**config.mk**
```make
export PLATFORM = ihp-sg13g2
export DESIGN_NAME = maxpool2x2_stream
export DESIGN_NICKNAME = d
export VERILOG_FILES = /design/src/rtl/conv_pkg.sv /design/src/rtl/pool_line_buf.sv /design/src/rtl/maxpool2x2_stream.sv
export SDC_FILE = /design/constraint.sdc
export NUM_CORES = 1
export LEC_CHECK = 0
export ABC_AREA = 0
export BUFFER_PORTS_ARGS = -buffer_cell sg13g2_buf_2
export CAP_MARGIN = 0
export CORE_MARGIN = 24
export CORE_UTILIZATION = 40
export CTS_CLUSTER_SIZE = 5
export DETAILED_ROUTE_END_ITERATION = 12
export PLACE_DENSITY = 0.7
export SYNTH_ARGS = -nofsm -noshare
export SYNTH_HDL_FRONTEND = slang
export SYNTH_SLANG_ARGS = --single-unit
```
**constraint.sdc**
```tcl
create_clock -name clk -period 3.3 [get_ports clk]
set_input_delay 0.495 -clock clk [delete_from_list [all_inputs] [get_ports clk]]
set_output_delay 0.495 -clock clk [all_outputs]
set_load 0.05 [all_outputs]
```
**src/rtl/conv_pkg.sv**
```systemverilog
// Shared constants and helpers for the convolution processor's streaming stages.
package conv_pkg;

  localparam int IMG_W_DEF  = 6;
  localparam int IMG_H_DEF  = 6;
  localparam int DATA_W_DEF = 16;
  localparam int POOL_W     = IMG_W_DEF / 2;
  localparam int POOL_H     = IMG_H_DEF / 2;

  // Unsigned maximum; on a tie either operand is the same value.
  function automatic logic [DATA_W_DEF-1:0] max2(input logic [DATA_W_DEF-1:0] a,
                                                 input logic [DATA_W_DEF-1:0] b);
    return (a >= b) ? a : b;
  endfunction

endpackage

```
**src/rtl/pool_line_buf.sv**
```systemverilog
// Half-row store of vertical-pair partial maxima: one write port, one combinational read port.
module pool_line_buf #(
  parameter int DEPTH  = 3,
  parameter int DATA_W = 16,
  parameter int AW     = 2
) (
  input  logic              clk,
  input  logic              we,
  input  logic [AW-1:0]     waddr,
  input  logic [DATA_W-1:0] wdata,
  input  logic [AW-1:0]     raddr,
  output logic [DATA_W-1:0] rdata
);

  logic [DATA_W-1:0] mem [DEPTH];

  // Storage is not reset: every entry is rewritten by an even row before it is read.
  always_ff @(posedge clk) begin
    if (we) mem[waddr] <= wdata;
  end

  assign rdata = mem[raddr];

endmodule

```
**src/rtl/maxpool2x2_stream.sv**
```systemverilog
// 2x2 stride-2 max pooling over a raster-ordered sample stream, one output per completed block.
module maxpool2x2_stream
  import conv_pkg::*;
#(
  parameter int IMG_W  = IMG_W_DEF,
  parameter int IMG_H  = IMG_H_DEF,
  parameter int DATA_W = DATA_W_DEF
) (
  input  logic              clk,
  input  logic              rst_n,
  input  logic              frame_start,
  input  logic              in_valid,
  input  logic [DATA_W-1:0] din,
  output logic [DATA_W-1:0] dout,
  output logic              out_valid,
  output logic              frame_done,
  output logic              busy
);

  localparam int CW = (IMG_W > 1) ? $clog2(IMG_W) : 1;
  localparam int RW = (IMG_H > 1) ? $clog2(IMG_H) : 1;
  localparam int PW = IMG_W / 2;
  localparam int AW = (PW > 1) ? $clog2(PW) : 1;

  logic [CW-1:0]     col, eff_col;
  logic [RW-1:0]     row, eff_row;
  logic [DATA_W-1:0] pair, pair_max, lb_rdata;
  logic [AW-1:0]     lb_addr;
  logic              col_last, row_last, pos_first;
  logic              lb_we, completing, busy_r;

  // frame_start zeroes the position seen by a sample arriving in the same cycle.
  assign eff_col   = frame_start ? '0 : col;
  assign eff_row   = frame_start ? '0 : row;
  assign col_last  = (eff_col == CW'(IMG_W - 1));
  assign row_last  = (eff_row == RW'(IMG_H - 1));
  assign pos_first = (eff_col == '0) && (eff_row == '0);

  assign pair_max   = max2(pair, din);
  assign lb_addr    = AW'(eff_col >> 1);
  assign lb_we      = in_valid & eff_col[0] & ~eff_row[0];
  assign completing = in_valid & eff_col[0] & eff_row[0];

  pool_line_buf #(
    .DEPTH (PW),
    .DATA_W(DATA_W),
    .AW    (AW)
  ) u_line_buf (
    .clk  (clk),
    .we   (lb_we),
    .waddr(lb_addr),
    .wdata(pair_max),
    .raddr(lb_addr),
    .rdata(lb_rdata)
  );

  always_ff @(posedge clk or negedge rst_n) begin
    if (!rst_n) begin
      col        <= '0;
      row        <= '0;
      pair       <= '0;
      dout       <= '0;
      out_valid  <= 1'b0;
      frame_done <= 1'b0;
      busy_r     <= 1'b0;
    end else begin
      if (in_valid) begin
        col <= col_last ? '0 : eff_col + 1'b1;
        if (col_last) row <= row_last ? '0 : eff_row + 1'b1;
        else          row <= eff_row;
        if (!eff_col[0]) pair <= din;
      end else if (frame_start) begin
        col <= '0;
        row <= '0;
      end

      out_valid  <= completing;
      frame_done <= completing & col_last & row_last;
      if (completing) dout <= max2(lb_rdata, pair_max);

      if (in_valid && pos_first)        busy_r <= 1'b1;
      else if (frame_start || frame_done) busy_r <= 1'b0;
    end
  end

  // busy drops in the frame_done cycle unless the next frame's first sample is being accepted.
  assign busy = busy_r & ~(frame_done & ~(in_valid & pos_first));

endmodule
```
**ihp-sg13g2_excerpts/config.mk**
```make
# Excerpt of ihp-sg13g2/config.mk
# A value set with ?= is a default, which the design's own settings replace.
export DONT_USE_CELLS += \
sg13g2_lgcp_1 \
sg13g2_sighold \
sg13g2_slgcp_1 \
sg13g2_dfrbp_2
export MIN_ROUTING_LAYER    ?= Metal2
export MAX_ROUTING_LAYER    ?= Metal5
```
**ihp-sg13g2_excerpts/tech.lef**
```lef
# Excerpt of ihp-sg13g2/lef/sg13g2_tech.lef
LAYER Metal1
  TYPE ROUTING ;
  DIRECTION HORIZONTAL ;
  PITCH 0.42 ;
  WIDTH 0.16 ;
END Metal1
LAYER Metal2
  TYPE ROUTING ;
  DIRECTION VERTICAL ;
  PITCH 0.48 ;
  WIDTH 0.20 ;
END Metal2
LAYER Metal3
  TYPE ROUTING ;
  DIRECTION HORIZONTAL ;
  PITCH 0.42 ;
  WIDTH 0.20 ;
END Metal3
LAYER Metal4
  TYPE ROUTING ;
  DIRECTION VERTICAL ;
  PITCH 0.48 ;
  WIDTH 0.20 ;
END Metal4
LAYER Metal5
  TYPE ROUTING ;
  DIRECTION HORIZONTAL ;
  PITCH 0.42 ;
  WIDTH 0.20 ;
END Metal5
# Excerpt of ihp-sg13g2/lef/sg13g2_stdcell.lef
SITE CoreSite
  CLASS CORE ;
  SIZE 0.48 BY 3.78 ;
END CoreSite
```
**ihp-sg13g2_excerpts/setRC.tcl**
```tcl
# Excerpt of ihp-sg13g2/setRC.tcl
# kohm/um and pF/um, for estimates until the routed wires are extracted.
set_layer_rc -layer Metal2 -resistance 2.53519E-03 -capacitance 1.69121E-04
set_layer_rc -layer Metal3 -resistance 1.54329E-03 -capacitance 1.82832E-04
set_layer_rc -layer Metal4 -resistance 6.31424E-04 -capacitance 1.66454E-04
set_layer_rc -layer Metal5 -resistance 6.84051E-04 -capacitance 8.57431E-05
set_wire_rc -signal -resistance 2.07259E-03 -capacitance 1.73072E-04
set_wire_rc -clock -resistance 2.48603E-03 -capacitance 1.44812E-04
```
**ihp-sg13g2_excerpts/cells.lib**
```liberty
/* Excerpt of the cell library that the flow read, with its values unchanged. Cells: for some kinds
   of gate, the type with the most total area after synthesis (run 1). It also covers part of the
   worst setup path after synthesis (run 1). Delay tables are given for some arcs of that path, cut
   to the rows and columns near its slews and loads. Where several tables fit an arc's edges, the
   slowest sets its delay; tables that set no delay on this path are left out. Further tables are
   examples, with their first few index points only. Other cells, attributes and tables are omitted.
   */
/* ihp-sg13g2/lib/sg13g2_stdcell_typ_1p20V_25C.lib */
library (sg13g2_stdcell_typ_1p20V_25C) {
  delay_model : table_lookup;
  capacitive_load_unit (1,pf);
  leakage_power_unit : "1pW";
  time_unit : "1ns";
  voltage_unit : "1V";
  nom_temperature : 25;
  nom_voltage : 1.2;
  operating_conditions (sg13g2_stdcell_typ_1p20V_25C) {
    process : 1;
    temperature : 25;
    voltage : 1.2;
  }
  power_lut_template (POWER_7x7ds1) {
    variable_1 : input_transition_time;
    variable_2 : total_output_net_capacitance;
  }
  lu_table_template (TIMING_DELAY_7x7ds1) {
    variable_1 : input_net_transition;
    variable_2 : total_output_net_capacitance;
  }
  power_lut_template (passive_POWER_7x1ds1) {
    variable_1 : input_transition_time;
  }
  cell (sg13g2_a21oi_1) {
    area : 9.072;
    cell_leakage_power : 114.477;
    pin (Y) {
      direction : "output";
      function : "!((A1*A2)+B1)";
      internal_power () {
        related_pin : "B1";
        rise_power (POWER_7x7ds1) {
          index_1 ("0.0186, 0.0966");
          index_2 ("0.001, 0.0234, 0.039");
          values ( \
            "0.00220478, 0.00264468, 0.0026041", \
            "0.00214634, 0.00240001, 0.00244723" \
          );
        }
      }
    }
    pin (A1) {
      direction : "input";
      capacitance : 0.00301392;
      rise_capacitance : 0.00298592;
      fall_capacitance : 0.00304192;
    }
    pin (A2) {
      direction : "input";
      capacitance : 0.00304949;
      rise_capacitance : 0.00309582;
      fall_capacitance : 0.00300316;
    }
    pin (B1) {
      direction : "input";
      capacitance : 0.00287829;
      rise_capacitance : 0.0029488;
      fall_capacitance : 0.00280779;
    }
  }
  cell (sg13g2_a22oi_1) {
    area : 10.8486;
    pin (Y) {
      direction : "output";
      function : "!((A1*A2)+(B1*B2))";
      timing () {
        related_pin : "A1";
        timing_sense : negative_unate;
        timing_type : combinational;
        when : "(A2 * B1)";
        cell_rise (TIMING_DELAY_7x7ds1) {
          index_1 ("0.0186, 0.0966, 0.174");
          index_2 ("0.001, 0.0234");
          values ( \
            "0.0540753, 0.18555", \
            "0.082028, 0.218856", \
            "0.0986505, 0.246579" \
          );
        }
      }
    }
    pin (A1) {
      direction : "input";
      capacitance : 0.00310361;
      rise_capacitance : 0.00308057;
      fall_capacitance : 0.00312665;
    }
    pin (A2) {
      direction : "input";
      capacitance : 0.00309569;
      rise_capacitance : 0.00314706;
      fall_capacitance : 0.00304433;
    }
    pin (B1) {
      direction : "input";
      capacitance : 0.00303787;
      rise_capacitance : 0.00317505;
      fall_capacitance : 0.0029007;
    }
    pin (B2) {
      direction : "input";
      capacitance : 0.00301539;
      rise_capacitance : 0.00307879;
      fall_capacitance : 0.002952;
    }
  }
  cell (sg13g2_buf_8) {
    area : 23.5872;
    pin (X) {
      direction : "output";
      function : "A";
      timing () {
        related_pin : "A";
        timing_sense : positive_unate;
        timing_type : combinational;
        cell_fall (TIMING_DELAY_7x7ds1) {
          index_1 ("0.0186, 0.0966, 0.174");
          index_2 ("0.001, 0.1872, 0.312");
          values ( \
            "0.0630408, 0.128584, 0.164302", \
            "0.100198, 0.166951, 0.202729", \
            "0.124937, 0.193854, 0.229647" \
          );
        }
      }
    }
    pin (A) {
      direction : "input";
      capacitance : 0.00856578;
      rise_capacitance : 0.00870885;
      fall_capacitance : 0.00842272;
    }
  }
  cell (sg13g2_dfrbpq_1) {
    area : 48.9888;
    cell_leakage_power : 510.516;
    pin (Q) {
      direction : "output";
      function : "IQ";
    }
    pin (CLK) {
      direction : "input";
      capacitance : 0.00276968;
      rise_capacitance : 0.00296935;
      fall_capacitance : 0.00253673;
      internal_power () {
        rise_power (passive_POWER_7x1ds1) {
          index_1 ("0.0186, 0.0966, 0.174");
          values ( \
            "0.0110468, 0.0106605, 0.0106869" \
          );
        }
      }
    }
    pin (D) {
      direction : "input";
      capacitance : 0.00141962;
      rise_capacitance : 0.00140953;
      fall_capacitance : 0.00142972;
    }
    pin (RESET_B) {
      direction : "input";
      capacitance : 0.00508666;
      rise_capacitance : 0.00509659;
      fall_capacitance : 0.00507838;
    }
    ff (IQ,IQN) {
      clear : "RESET_B'";
      clocked_on : "CLK";
      next_state : "D";
    }
  }
  cell (sg13g2_mux2_1) {
    area : 18.144;
    pin (X) {
      direction : "output";
      function : "(!S*A0)+(S*A1)";
      timing () {
        related_pin : "S";
        timing_sense : negative_unate;
        timing_type : combinational;
        when : "(A0 * !A1)";
        cell_fall (TIMING_DELAY_7x7ds1) {
          index_1 ("0.0186, 0.0966");
          index_2 ("0.001, 0.0234");
          values ( \
            "0.138607, 0.204684", \
            "0.171992, 0.237997" \
          );
        }
      }
    }
    pin (A0) {
      direction : "input";
      capacitance : 0.00278055;
      rise_capacitance : 0.00282301;
      fall_capacitance : 0.00273808;
    }
    pin (A1) {
      direction : "input";
      capacitance : 0.00288461;
      rise_capacitance : 0.0029269;
      fall_capacitance : 0.00284232;
    }
    pin (S) {
      direction : "input";
      capacitance : 0.00505031;
      rise_capacitance : 0.00509659;
      fall_capacitance : 0.00500403;
    }
  }
  cell (sg13g2_nand2_2) {
    area : 10.8864;
    pin (Y) {
      direction : "output";
      function : "!(A*B)";
      timing () {
        related_pin : "A";
        timing_sense : negative_unate;
        timing_type : combinational;
        cell_rise (TIMING_DELAY_7x7ds1) {
          index_1 ("0.0186, 0.0966");
          index_2 ("0.001, 0.0468");
          values ( \
            "0.0204448, 0.0866931", \
            "0.0389719, 0.129352" \
          );
        }
      }
    }
    pin (A) {
      direction : "input";
      capacitance : 0.00559162;
      rise_capacitance : 0.00568422;
      fall_capacitance : 0.00549903;
    }
    pin (B) {
      direction : "input";
      capacitance : 0.00571313;
      rise_capacitance : 0.00595231;
      fall_capacitance : 0.00547395;
    }
  }
  cell (sg13g2_nor2_1) {
    area : 7.2576;
    cell_leakage_power : 82.9235;
    pin (Y) {
      direction : "output";
      function : "!(A+B)";
    }
    pin (A) {
      direction : "input";
      capacitance : 0.00304068;
      rise_capacitance : 0.00301218;
      fall_capacitance : 0.00306918;
    }
    pin (B) {
      direction : "input";
      capacitance : 0.00291906;
      rise_capacitance : 0.00299277;
      fall_capacitance : 0.00284534;
    }
  }
  cell (sg13g2_nor2b_1) {
    area : 9.072;
    pin (Y) {
      direction : "output";
      function : "!(A+!B_N)";
      timing () {
        related_pin : "B_N";
        timing_sense : positive_unate;
        timing_type : combinational;
        cell_fall (TIMING_DELAY_7x7ds1) {
          index_1 ("0.0186, 0.0966");
          index_2 ("0.001, 0.0234");
          values ( \
            "0.0589287, 0.112919", \
            "0.0923238, 0.147495" \
          );
        }
      }
    }
    pin (A) {
      direction : "input";
      capacitance : 0.00292348;
      rise_capacitance : 0.00299738;
      fall_capacitance : 0.00284958;
    }
    pin (B_N) {
      direction : "input";
      capacitance : 0.00226593;
      rise_capacitance : 0.00229613;
      fall_capacitance : 0.00223574;
    }
  }
  cell (sg13g2_o21ai_1) {
    area : 9.072;
    pin (Y) {
      direction : "output";
      function : "!((A1+A2)*B1)";
      timing () {
        related_pin : "A1";
        timing_sense : negative_unate;
        timing_type : combinational;
        cell_fall (TIMING_DELAY_7x7ds1) {
          index_1 ("0.0186, 0.0966, 0.174");
          index_2 ("0.001, 0.0234, 0.039");
          values ( \
            "0.0463427, 0.141384, 0.206096", \
            "0.0732122, 0.176555, 0.241735", \
            "0.089886, 0.206298, 0.274053" \
          );
        }
      }
    }
    pin (A1) {
      direction : "input";
      capacitance : 0.00337155;
      rise_capacitance : 0.00346418;
      fall_capacitance : 0.00327892;
    }
    pin (A2) {
      direction : "input";
      capacitance : 0.0033406;
      rise_capacitance : 0.00352754;
      fall_capacitance : 0.00315366;
    }
    pin (B1) {
      direction : "input";
      capacitance : 0.00320963;
      rise_capacitance : 0.00329962;
      fall_capacitance : 0.00311964;
    }
  }
  cell (sg13g2_or4_1) {
    area : 14.5152;
    pin (X) {
      direction : "output";
      function : "(A+B+C+D)";
      timing () {
        related_pin : "C";
        timing_sense : positive_unate;
        timing_type : combinational;
        cell_fall (TIMING_DELAY_7x7ds1) {
          index_1 ("0.0186, 0.0966, 0.174");
          index_2 ("0.001, 0.0234");
          values ( \
            "0.166238, 0.252877", \
            "0.191865, 0.279143", \
            "0.213231, 0.301363" \
          );
        }
      }
    }
    pin (A) {
      direction : "input";
      capacitance : 0.00258785;
      rise_capacitance : 0.00260102;
      fall_capacitance : 0.00257468;
    }
    pin (B) {
      direction : "input";
      capacitance : 0.00249715;
      rise_capacitance : 0.00253225;
      fall_capacitance : 0.00246206;
    }
    pin (C) {
      direction : "input";
      capacitance : 0.00246439;
      rise_capacitance : 0.00251537;
      fall_capacitance : 0.00241342;
    }
    pin (D) {
      direction : "input";
      capacitance : 0.00238229;
      rise_capacitance : 0.00248657;
      fall_capacitance : 0.00227801;
    }
  }
}
```
; Word-level counts from Yosys, hierarchy flattened
; Memory sizes are Yosys's and may differ from the RTL's.
; Cells that the tools add are included.
; Widths: inputs -> output; s select.
[totals]
reg_bits = 41
in_bits = 20
ramBits = 48
n_memories = 1
[memory_table]
columns = name, depth, width, read_ports, rd_ports_with_merged_regs, write_ports, line
row1 = u_line_buf.mem, 3, 16, 1, 0, 1, pool_line_buf.sv:15  ; logic [DATA_W-1:0] mem [DEPTH];
[op_classes]
bitwise = 12
n_eq_ne = 2
n_mux = 13
n_addsub = 2
magnitude_cmp = 2
reduce_logical = 7
[ops]
columns = operator, count
row1 = $ge 16x16->1, 2
row2 = $mux 16, 2
row3 = $mux 3, 7
row4 = $and 1x1->1, 8
row5 = $add 3x1->3 const B, 2
row6 = $eq 3x3->1 const B, 2
row7 = $logic_not 3->1, 2
row8 = $mux 1, 4
row9 = $not 1->1, 4
row10 = $logic_and 1x1->1, 2
row11 = $reduce_and 2->1, 1
row12 = $reduce_bool 2->1, 1
row13 = $logic_or 1x1->1, 1

; Logic depth before layout (Yosys ltp)
; Gate-level depths: netlist (run 1).
[logic_depth]
depth_word = 8
depth_mapped = 17
mapped_depth_nobuf = 12

; Hierarchy
; A second synthesis (run 1) with hierarchy kept.
[hier_totals]
hier_cells = 630
area_unflattened_um2 = 10000.9
[by_module_without_submodules]
columns = mod, instances, cells_each, area_per_inst_um2
row1 = maxpool2x2_stream, 1, 452, 6032.8
row2 = pool_line_buf, 1, 178, 3968.1

; Worst setup path after synthesis (run 1)
; No wires, ideal clock.
[synth_timing]
kind = in2reg
from = in din[0]
to = reg dout[0]
stages = 16
path_buffers = 4
required_time_ns = 3.180
setup_slack_ns = 0.959
arrival_time_ns = 2.221
setup_time_ns = 0.120
cell_sequence = nor2b_1 > a221oi_1 > a221oi_1 > or4_1 > a21o_1 > buf_4 > nand2_2 > buf_8 > mux2_1 > a22oi_1 > o21ai_1 > a21o_2 > buf_8 > buf_8 > or4_1 > nand3_1
[synth_via]
elab_chain_cells = 4
[synth_rtl]
columns = item, line
row1 = "start, declared", maxpool2x2_stream.sv:13  ; input logic [DATA_W-1:0] din,
row2 = $ge 16x16->1, conv_pkg.sv:13  ; return (a >= b) ? a : b;
row3 = $mux 16 *, conv_pkg.sv:13
row4 = $ge 16x16->1, conv_pkg.sv:13
row5 = $mux 16 *, conv_pkg.sv:13
row6 = "end signal, assigned", maxpool2x2_stream.sv:79  ; if (completing) dout <= max2(lb_rdata, pair_max);
row7 = "end, declared", maxpool2x2_stream.sv:14  ; output logic [DATA_W-1:0] dout,
; Mark *: on every way between the ends. The rest lies on a longest branch, timed or not.
; A chain may end at the register's enable or synchronous reset.

; Final worst setup path (run 1)
[layout_timing]
from = in din[0]
to = reg dout[2]
; Same word-level chain as after synthesis.

; Use of the excerpt's cells after synthesis (run 1)
[synth_cells_by_type]
columns = lib_cell, count, area_um2
row1 = dfrbpq_1, 89, 4360.0
row2 = a21oi_1, 76, 689.5
row3 = nor2_1, 91, 660.4
row4 = o21ai_1, 41, 372.0
row5 = mux2_1, 18, 326.6
row6 = a22oi_1, 25, 271.2
row7 = buf_8, 10, 235.9
row8 = or4_1, 13, 188.7
row9 = nor2b_1, 17, 154.2
row10 = nand2_2, 1, 10.9
row11 = other types (25), 244, 2246.2
row12 = total, 625, 9515.6

; Slew, load and delay along the worst setup path after synthesis (run 1)
; No wires, ideal clock.
[synth_path_start]
kind = in2reg
port_arrival_ns = 0.4950
[synth_arcs]
columns = lib_cell, pins, edges, in_slew_ns, output_load_pF, cell_delay_ns
row1 = nor2b_1, B_N to Y, fall to fall, 0.0000, 0.0061, 0.0632
row2 = a221oi_1, B1 to Y, fall to rise, 0.0359, 0.0029, 0.1186
row3 = a221oi_1, B1 to Y, rise to fall, 0.1073, 0.0026, 0.0876
row4 = or4_1, A to X, fall to fall, 0.0708, 0.0114, 0.2444
row5 = a21o_1, A1 to X, fall to fall, 0.0690, 0.0036, 0.1186
row6 = buf_4, A to X, fall to fall, 0.0294, 0.0194, 0.0804
row7 = nand2_2, A to Y, fall to rise, 0.0301, 0.0087, 0.0349
row8 = buf_8, A to X, rise to rise, 0.0335, 0.0358, 0.0768
row9 = mux2_1, S to X, rise to fall, 0.0318, 0.0178, 0.1937
row10 = a22oi_1, A1 to Y, fall to rise, 0.0769, 0.0035, 0.0899
row11 = o21ai_1, A1 to Y, rise to fall, 0.0730, 0.0059, 0.0870
row12 = a21o_2, A2 to X, fall to fall, 0.0590, 0.0084, 0.1548
row13 = buf_8, A to X, fall to fall, 0.0392, 0.0313, 0.0836
row14 = buf_8, A to X, fall to fall, 0.0279, 0.0285, 0.0772
row15 = or4_1, C to X, fall to fall, 0.0265, 0.0029, 0.1762
row16 = nand3_1, B to Y, fall to rise, 0.0418, 0.0014, 0.0390
[synth_path_end]
arrival_time_ns = 2.2208
required_time_ns = 3.1796
setup_slack_ns = 0.9588

==> results of run 1 <==
==> final timing paths <==
path	endpoint	slack [ps]	cells past startpoint
worst max-delay path	dout[2]$_DFFE_PN0P_	660	14
worst min register to register	pair[1]$_DFFE_PN0P_	290	2
min in group asynchronous	pair[1]$_DFFE_PN0P_	410	1
worst max register to register	dout[2]$_DFFE_PN0P_	710	13
worst min-delay path	pair[1]$_DFFE_PN0P_	290	2
max in group asynchronous	dout[6]$_DFFE_PN0P_	2210	4
==> through the flow <==
stage	instances	area [um^2]	setup WS (ps)	hold slack [ps]	utilization (%)
final	736	10810	663.5	289.9	46.41
after global routing	736	10810	504.8	302.1	46.41
after CTS	736	10810	697.6	290.7	46.41
after detailed placement	712	10020	387.6	287.2	43.03
after global placement	712	10020	501.3	276.7	43.03
after floorplan	672	9858	958.8	262.5	-
==> cell type report <==
cell class	count	area, um^2	area share, %
Clock buffer	17	749.3	6.931
Inverter	27	147.0	1.359
Sequential cell	89	4360	40.33
Multi-Input combinational cell	456	4431	40.98
Tie cell	48	348.4	3.222
Timing Repair Buffer	92	738.5	6.830
Clock inverter	7	38.10	0.3524
==> layer usage <==
metal / vias to the layer above / share of wire (%) / GRT usage, % / wire length [um]
Metal5: - / 0.025 / 0 / 5
Metal4: 2 / 5.3 / 0.01064 / 1076
Metal3: 190 / 41 / 9.898 / 8383
Metal2: 2289 / 53 / 17.71 / 10820
Metal1: 2415 / - / - / -
==> power breakdown <==
group	total [W]	internal, W	switching, W
sequential	0.00193	0.00181	0.000117
clock	0.00107	0.000732	0.000340
combinational	0.000802	0.000300	0.000502
total	0.00380	0.00284	0.000958
==> flip-flops by register name, indices dropped and copies added, names as in the netlist <==
register        flops
frame_done          1
row                 3
out_valid           1
pair               16
dout               16
busy_r              1
u_line_buf.mem     48
col                 3
==> worst max-delay path, stage by stage <==
cell and delay (ps):
buf_2 80, nor2b_1 90, a221oi_1 130, a221oi_1 120, or4_1 260, a21o_1 200
a221oi_1 360, xor2_1 160, nor4_2 230, a21o_2 190, buf_1 120, buf_1 170
or4_1 130, nand3_1 80
==> synthesized netlist by cell type (4+ instances only) <==
| library cell | instances |
|---|---|
| buf_1 | 34 |
| nor3_1 | 7 |
| xor2_1 | 6 |
| or2_1 | 5 |
| and2_1 | 17 |
| a21o_1 | 7 |
| a21oi_1 | 76 |
| inv_1 | 27 |
| nor4_1 | 6 |
| nand2b_1 | 12 |
| dfrbpq_1 | 89 |
| mux2_1 | 18 |
| nor2b_1 | 17 |
| nand4_1 | 10 |
| buf_2 | 5 |
| buf_8 | 10 |
| xnor2_1 | 4 |
| o21ai_1 | 41 |
| or4_1 | 13 |
| a22oi_1 | 25 |
| nor2_1 | 91 |
| a221oi_1 | 15 |
| nand2_1 | 42 |
| nand3_1 | 30 |
==> kinds of logic after synthesis <==
family | after synthesis | share of synthesized area, %
buffers and inverters | 79 | 7.551
flip-flops | 89 | 45.82
XOR/XNOR | 10 | 1.525
multiplexers | 18 | 3.432
AND/OR/NAND/NOR | 261 | 23.91
other | 1 | 0.07627
AO/OA/AOI/OAI | 167 | 17.68
==> impl_metrics.csv, run 1 <==
group,metric,value,unit
clock_tree,cts.htree.levels,4,
timing,drv_fanout,1,
timing,hold_viol_final,0,
global_routing,grt_pass1_vias,4757,
cells_and_area,layout-drive-gt1-share,8.560,%
detailed_routing,wire_per_inst,27.56,um
global_routing,antenna_found_initial,0,
synth,synth_ff_type,"dfrbpq_1",
placement,dpl.hpwl,16090,um
clock_tree,cts_buffers,17,
floorplanning,tap_cells,0,
timing,clock_skew,14.71,ps
synth,netlist_area,9517,um^2
clock_tree,post_cts.repair.setup_buffers,0,
detailed_routing,drt_wl_total,20280,um
worst_setup_path,cp-end-kind,"flip-flop",
cells_and_area,final_net_count,751,
global_routing,grt_pass1_wl,31950,um
timing,setup_tns,0,ps
floorplanning,core-area,23300,um^2
floorplanning,rows,40,
timing,slew_headroom,78.86,%
power,ir_worst_vdd,7.663,mV
worst_setup_path,r2r-start,"pair[2]$_DFFE_PN0P_",
worst_setup_path,worstSetupStartpointType,"input pin",
timing,final-max-slew-violation-count,0,
detailed_routing,antenna_left,0,
worst_setup_path,worstSetupPathType,"in -> reg",
global_routing,grt_start_max_net_pins,17,
power,power,0.003803,W
clock_tree,insertion_delay,300,ps
timing,fmax,379.3,MHz
synth,ys_top_cells_by_area,"dfrbpq_1 (46%), a21oi_1 (7.2%), nor2_1 (6.9%), o21ai_1 (3.9%), mux2_1 (3.4%)",
floorplanning,dieArea,40900,um^2
clock_tree,cts_tree,"done",
cells_and_area,area_growth_syn_to_layout,13.61,%
hold_path,hp-start,"pair[1]$_DFFE_PN0P_",
cells_and_area,diodes,0,
timing,setup_viol,0,
synth,yosysUniqueCellTypes,35,
detailed_routing,dr.first_iter.drc_count,334,
clock_tree,cts.path.max_buffers,2,
worst_setup_path,crit_fanout,8,
synth,synth_top_area_cell,"dfrbpq_1",
detailed_routing,vias,4896,
timing,fin_crit_sh,79.89,%
floorplanning,fp.dieH,202.2,um
clock_tree,cts_resized,0,
cells_and_area,layout_common_cells,"nor2_1 (91), dfrbpq_1 (89), a21oi_1 (76)",
power,leakage,836.4,nW
job,maxCapViolCount,0,
synth,syn_area_per_cell,15.23,um^2
outcome,status,"finished with violations",
placement,place_congestion,0.5032,
synth,yosys_warnings,1,
synth,yosys_register_bits,89,
timing,rsz0062_at_grt,"false",
timing,min_period,2637,ps
synth,synthDominantCellAreaShare,45.82,%
detailed_routing,dr.pass1.iters,5,
worst_setup_path,crit_required,3470,ps
floorplanning,initial_core_util,40.85,%
timing,worstMarginPinSlew,530.0,ps
outcome,violations,"fanout limit",
detailed_routing,avgViaCountPerCell,6.652,
synth,syn_inst,625,
floorplanning,die_x,202.2,um
placement,portBuffers,38,
cells_and_area,layout_commonest_cell,"nor2_1",
cells_and_area,nFillCells,1396,
synth,yosysSeqAreaShare,45.82,%
worst_setup_path,cp.arrival,2810,ps
clock_tree,root_buffer,"buf_8",
global_routing,track_usage,6.688,%
worst_setup_path,startpoint,"din[0]",
clock_tree,clock-sinks,89,
floorplanning,boundaryPins,39,
power,p_per_area,351.8,nW/um^2
detailed_routing,route.detailed.drc,0,
clock_tree,hold_buffers,0,
global_routing,grt-ovfl-total,0,
clock_tree,clkSlewWorstSetupHoldPaths,30,ps
hold_path,min_path_type,"reg -> reg",
Note: power is estimated with default switching activity, not from simulation.
==> run 2, diff against run 1 <==
Settings changed: ABC_AREA 0 to 1, PLACE_DENSITY 0.7 to 0.72.
Clock period 3.3 ns to 2.2 ns, I/O delays scaled along.
==> impl_metrics.csv, run 2 <==
group,metric,value,unit
synth,ys_top_cells_by_area,"dfrbpq_1 (51%), nand2_1 (9.6%), nor2_1 (6.8%), a21oi_1 (6.3%), nand3_1 (3.6%)",
timing,fmax,432.4,MHz
floorplanning,core-area,21030,um^2
timing,min_period,2313,ps
floorplanning,boundaryPins,39,
timing,setup_ws,-112.7,ps
clock_tree,cts_buffers,17,
global_routing,grt_pass1_wl,27370,um
detailed_routing,avgViaCountPerCell,5.607,
timing,whs,220.6,ps
power,power_switching,0.001664,W
clock_tree,clock-sinks,89,
cells_and_area,nFillCells,1201,
hold_path,min_path_cells,2,
detailed_routing,routed-wl-metal4,428,um
global_routing,antenna_found_initial,0,
synth,synth_top_area_cell,"dfrbpq_1",
worst_setup_path,r2r-start,"pair[2]$_DFFE_PN0P_",
cells_and_area,largest_register_ffs,48,
detailed_routing,drt_wl_total,16990,um
worst_setup_path,critical-path-top-delay-family,"simple AND/OR/NAND/NOR gates",
cells_and_area,design_area,10820,um^2
detailed_routing,wl_metal2,8731,um
cells_and_area,instances_no_fill,784,
worst_setup_path,cp_num_cells,25,
power,leakage,702.1,nW
synth,synth_ff_type,"dfrbpq_1",
synth,synth_most_common_cell,"nand2_1",
placement,dp_cells,751,
clock_tree,root_buffer,"buf_8",
cells_and_area,layout_common_cells,"nand2_1 (106), buf_1 (94), dfrbpq_1 (85)",
power,combPwrFrac,26.0,%
timing,final-max-slew-violation-count,0,
worst_setup_path,startpoint,"pair[2]$_DFFE_PN0P_",
synth,synth_common_cells,"nand2_1 (113), dfrbpq_1 (89), nor2_1 (81), a21oi_1 (60), inv_1 (56)",
outcome,status,"finished with violations",
cells_and_area,layout_commonest_cell,"nand2_1",
floorplanning,initial_core_util,40.84,%
placement,dpl.hpwl,13340,um
floorplanning,die_x,194.5,um
power,p_per_area,589.2,nW/um^2
cells_and_area,final_net_count,799,
worst_setup_path,crit_required,2370,ps
global_routing,track_usage,6.056,%
cells_and_area,top_regs,"u_line_buf.mem x48, dout x16, pair x16",
synth,syn_inst,589,
synth,synthDominantCellAreaShare,50.77,%
clock_tree,insertion_delay,300,ps
worst_setup_path,slowest_stage,"dfrbpq_2",
clock_tree,cts_tree,"done",
clock_tree,clkSlewWorstSetupHoldPaths,30,ps
floorplanning,tap_cells,0,
synth,yosysSeqAreaShare,50.77,%
clock_tree,cts.path.max_buffers,2,
cells_and_area,top_register,"u_line_buf.mem",
worst_setup_path,cp.arrival,2480,ps
worst_setup_path,reg2reg_depth,25,
detailed_routing,wl_metal3,7828,um
placement,pre_cts_slack,-178.7,ps
clock_tree,cts.htree.levels,4,
worst_setup_path,cp-end-kind,"flip-flop",
timing,hold_viol_final,0,
detailed_routing,route.detailed.drc,0,
power,p_int,0.004713,W
synth,yosys_register_bits,89,
power,netSwitchingFraction,26.09,%
synth,yosysUniqueCellTypes,31,
synth,yosys_warnings,1,
placement,portBuffers,38,
synth,netlist_area,8588,um^2
synth,syn_area_per_cell,14.58,um^2
detailed_routing,antenna_left,0,
floorplanning,dieArea,37840,um^2
worst_setup_path,crit_fanout,8,
detailed_routing,wire_per_inst,21.67,um
worst_setup_path,cp_num_buf_inv,3,
cells_and_area,layout-drive-gt1-share,15.69,%
power,clockPowerShare,25.1,%
global_routing,grt_start_max_net_pins,17,
job,maxCapViolCount,0,
outcome,violations,"fanout limit, setup timing",
hold_path,min_path_type,"in -> reg",
cells_and_area,area_growth_syn_to_layout,26.05,%
global_routing,grt_pass1_vias,4466,
timing,setup_viol,15,
cells_and_area,diodes,0,
clock_tree,hold_buffers,0,
worst_setup_path,cp_common_cell,"nand2_2",
timing,fin_crit_sh,105.1,%
hold_path,hp-start,"in_valid",
detailed_routing,dr.first_iter.drc_count,255,
worst_setup_path,max_stage_delay,200,ps
placement,placed_area,9845,um^2
cells_and_area,fin_util,51.48,%
detailed_routing,vias,4396,
timing,rsz0062_at_grt,"true",
timing,slew_headroom,84.53,%
floorplanning,rows,38,
global_routing,grt-ovfl-total,0,
worst_setup_path,worstSetupStartpointType,"flip-flop",
timing,clock_skew,15.14,ps
worst_setup_path,worstSetupPathType,"reg -> reg",
placement,place_congestion,0.4638,
floorplanning,fp.dieH,194.5,um
power,ir_worst_vdd,12.33,mV
timing,worstMarginPinSlew,387.8,ps
timing,drv_fanout,1,
detailed_routing,dr.pass1.iters,4,
power,p_seq_share,48.9,%
-- run 2: kinds of logic after synthesis --
logic type	synth area share, %
buffers and inverters	8.240
other	0.08452
muxes	0.2113
AOI/OAI and AO/OA	14.41
DFF	50.77
and+or+nand+nor	25.44
xor gates and xnor gates	0.8452
-- run 2: metal layers --
metal	share of wire (%)	track usage, %	up-vias
Metal1	-	-	2333
Metal2	51	14.57	1969
Metal3	46	10.11	94
Metal4	2.5	0	0
Metal5	0	0	-
-- run 2: through the flow --
| step | TNS, ps | total power, W |
|---|---|---|
| finish | -1170 | 0.006378 |
| global route | -3317 | 0.006697 |
| CTS | 0 | 0.006327 |
| detailed placement | -2500 | 0.004692 |
| global placement | -1573 | 0.004635 |
| floorplan | 0 | 0.004161 |
-- run 2: power groups by stage --
stage | sequential, W | clock [W] | combinational [W]
2_1_floorplan | 0.00325 | 0 | 0.000913
3_3_place_gp | 0.00312 | 0 | 0.00152
4_1_cts | 0.00312 | 0.00162 | 0.00159
3_5_place_dp | 0.00313 | 0 | 0.00156
5_1_grt | 0.00316 | 0.00169 | 0.00184
6_report | 0.00312 | 0.00160 | 0.00166
-- run 2: final timing paths --
| check | end | slack (ps) |
|---|---|---|
| worst min register to register | dout[13]$_DFFE_PN0P_ | 290 |
| worst min-delay path | col[0]$_DFF_PN0_ | 220 |
| worst max-delay path | dout[0]$_DFFE_PN0P_ | -110 |
| max in group asynchronous | out_valid$_DFF_PN0_ | 1390 |
| worst max register to register | dout[0]$_DFFE_PN0P_ | -110 |
| min in group asynchronous | pair[12]$_DFFE_PN0P_ | 290 |
-- run 2: layout make-up --
cell class | instances | area [um^2] | share of cell area (%)
clock buffer | 17 | 749.3 | 6.923
clock inverter | 7 | 38.10 | 0.3520
multi-input combinational | 402 | 3576 | 33.04
sequential | 89 | 4367 | 40.35
inverter | 64 | 370.1 | 3.419
timing repair buffer | 157 | 1375 | 12.71
tie | 48 | 348.4 | 3.218
-- run 2: timing repair --
action,in CTS,in global routing
gates cloned,0,0
pin swaps,2,21
endpoints found under the setup margin,7,15
gates resized for setup,2,23
endpoints found under the hold margin,0,0
setup buffers,3,6
==> run 3, diff against run 2 <==
Settings changed: PLACE_DENSITY 0.72 to not set.
==> impl_metrics.csv, run 3 (synthesis results as in run 2) <==
group,metric,value,unit
worst_setup_path,cp-end-kind,"flip-flop",
cells_and_area,top_regs,"u_line_buf.mem x48, dout x16, pair x16",
timing,rsz0062_at_grt,"true",
floorplanning,core-area,21030,um^2
timing,setup_ws,41.89,ps
worst_setup_path,slowest_stage,"dfrbpq_2",
cells_and_area,instances_no_fill,792,
global_routing,grt_pass1_vias,4485,
global_routing,grt_pass1_wl,27870,um
floorplanning,dieArea,37840,um^2
global_routing,track_usage,6.233,%
placement,portBuffers,38,
cells_and_area,area_growth_syn_to_layout,26.01,%
detailed_routing,vias,4434,
clock_tree,cts_tree,"done",
clock_tree,hold_buffers,0,
power,p_per_area,588.2,nW/um^2
clock_tree,insertion_delay,300,ps
floorplanning,rows,38,
power,ir_worst_vdd,8.890,mV
worst_setup_path,crit_fanout,8,
clock_tree,cts.path.max_buffers,2,
timing,slew_headroom,84.61,%
worst_setup_path,worstSetupStartpointType,"flip-flop",
timing,fin_crit_sh,98.10,%
cells_and_area,diodes,0,
outcome,violations,"fanout limit",
power,power,0.006365,W
cells_and_area,layout_commonest_cell,"buf_1",
detailed_routing,antenna_left,0,
clock_tree,cts_buffers,17,
hold_path,min_path_type,"in -> reg",
detailed_routing,wire_per_inst,21.88,um
timing,final-max-slew-violation-count,0,
worst_setup_path,cp_num_buf_inv,4,
global_routing,antenna_found_initial,0,
timing,hold_viol_final,0,
timing,clock_skew,5.091,ps
timing,worstMarginPinSlew,385.9,ps
detailed_routing,avgViaCountPerCell,5.598,
worst_setup_path,cp_common_cell,"nand2_2",
job,maxCapViolCount,0,
cells_and_area,final_net_count,807,
placement,place_congestion,0.4823,
detailed_routing,route.detailed.drc,0,
clock_tree,clkSlewWorstSetupHoldPaths,30,ps
timing,fmax,463.4,MHz
clock_tree,cts.htree.levels,4,
global_routing,grt_start_max_net_pins,17,
cells_and_area,layout-drive-gt1-share,15.03,%
placement,dp_cells,755,
cells_and_area,top_register,"u_line_buf.mem",
floorplanning,fp.dieH,194.5,um
detailed_routing,dr.pass1.iters,4,
worst_setup_path,crit_required,2380,ps
cells_and_area,largest_register_ffs,48,
worst_setup_path,r2r_slack,40,ps
placement,dpl.hpwl,13520,um
detailed_routing,dr.first_iter.drc_count,193,
floorplanning,tap_cells,0,
detailed_routing,drt_wl_total,17330,um
floorplanning,initial_core_util,40.84,%
timing,setup_viol,0,
cells_and_area,design_area,10820,um^2
placement,pre_cts_slack,-205.8,ps
worst_setup_path,max_stage_delay,200,ps
placement,placed_area,9847,um^2
cells_and_area,layout_common_cells,"buf_1 (106), nand2_1 (101), dfrbpq_1 (85)",
floorplanning,die_x,194.5,um
outcome,status,"finished with violations",
power,leakage,691.5,nW
floorplanning,boundaryPins,39,
timing,drv_fanout,1,
clock_tree,root_buffer,"buf_8",
timing,whs,217.8,ps
worst_setup_path,cp.arrival,2340,ps
worst_setup_path,worstSetupPathType,"reg -> reg",
worst_setup_path,critical-path-top-delay-family,"simple AND/OR/NAND/NOR gates",
global_routing,grt-ovfl-total,0,
clock_tree,clock-sinks,89,
timing,min_period,2158,ps
==> run 3: changes by cell type in the layout (fill, tap and decap cells not counted), sizes merged <==
cell | previous run | this run
buf | 174 | 182
==> run 3: per-layer routing <==
metal	wire length, um	share of wire (%)	GRT usage (%)
Metal5	10	0.058	0
Metal2	8781	51	14.92
Metal3	8015	46	10.46
Metal4	524	3.0	0
==> run 3: final timing paths <==
kind,start,to,cells after the start
min in group asynchronous,rst_n,frame_done$_DFF_PN0_,1
worst max register to register,pair[2]$_DFFE_PN0P_,dout[2]$_DFFE_PN0P_,26
worst max-delay path,pair[2]$_DFFE_PN0P_,dout[2]$_DFFE_PN0P_,26
worst min-delay path,in_valid,col[0]$_DFF_PN0_,2
max in group asynchronous,rst_n,dout[10]$_DFFE_PN0P_,3
worst min register to register,dout[14]$_DFFE_PN0P_,dout[14]$_DFFE_PN0P_,2
==> run 3: final cells by class <==
class,count,area [um^2]
fillers,1258,10210
tie cells,48,348.4
repair buffers,165,1374
clock buffers,17,749.3
flip-flops and latches,89,4367
clock inverters,7,38.10
inverters,64,370.1
multi-input cells,402,3574
==> run 3: timing repair <==
action                                  4_1_cts  5_1_grt
gates resized for setup                       2       21
endpoints found under the setup margin       15       15
setup buffers                                 3       10
pin swaps                                     2       15
==> run 3: metrics by stage <==
stage	utilization, %	setup TNS, ps
floorplan	-	0
global route	51.46	-2511
detailed placement	46.82	-2699
CTS	50.70	0
finish	51.46	0
global placement	46.82	-2093
==> run 3: report_power, final <==
part           switching [W]  total, W  internal, W
Sequential          0.000198   0.00313      0.00293
Combinational       0.000973   0.00164     0.000665
Clock               0.000501   0.00160      0.00110
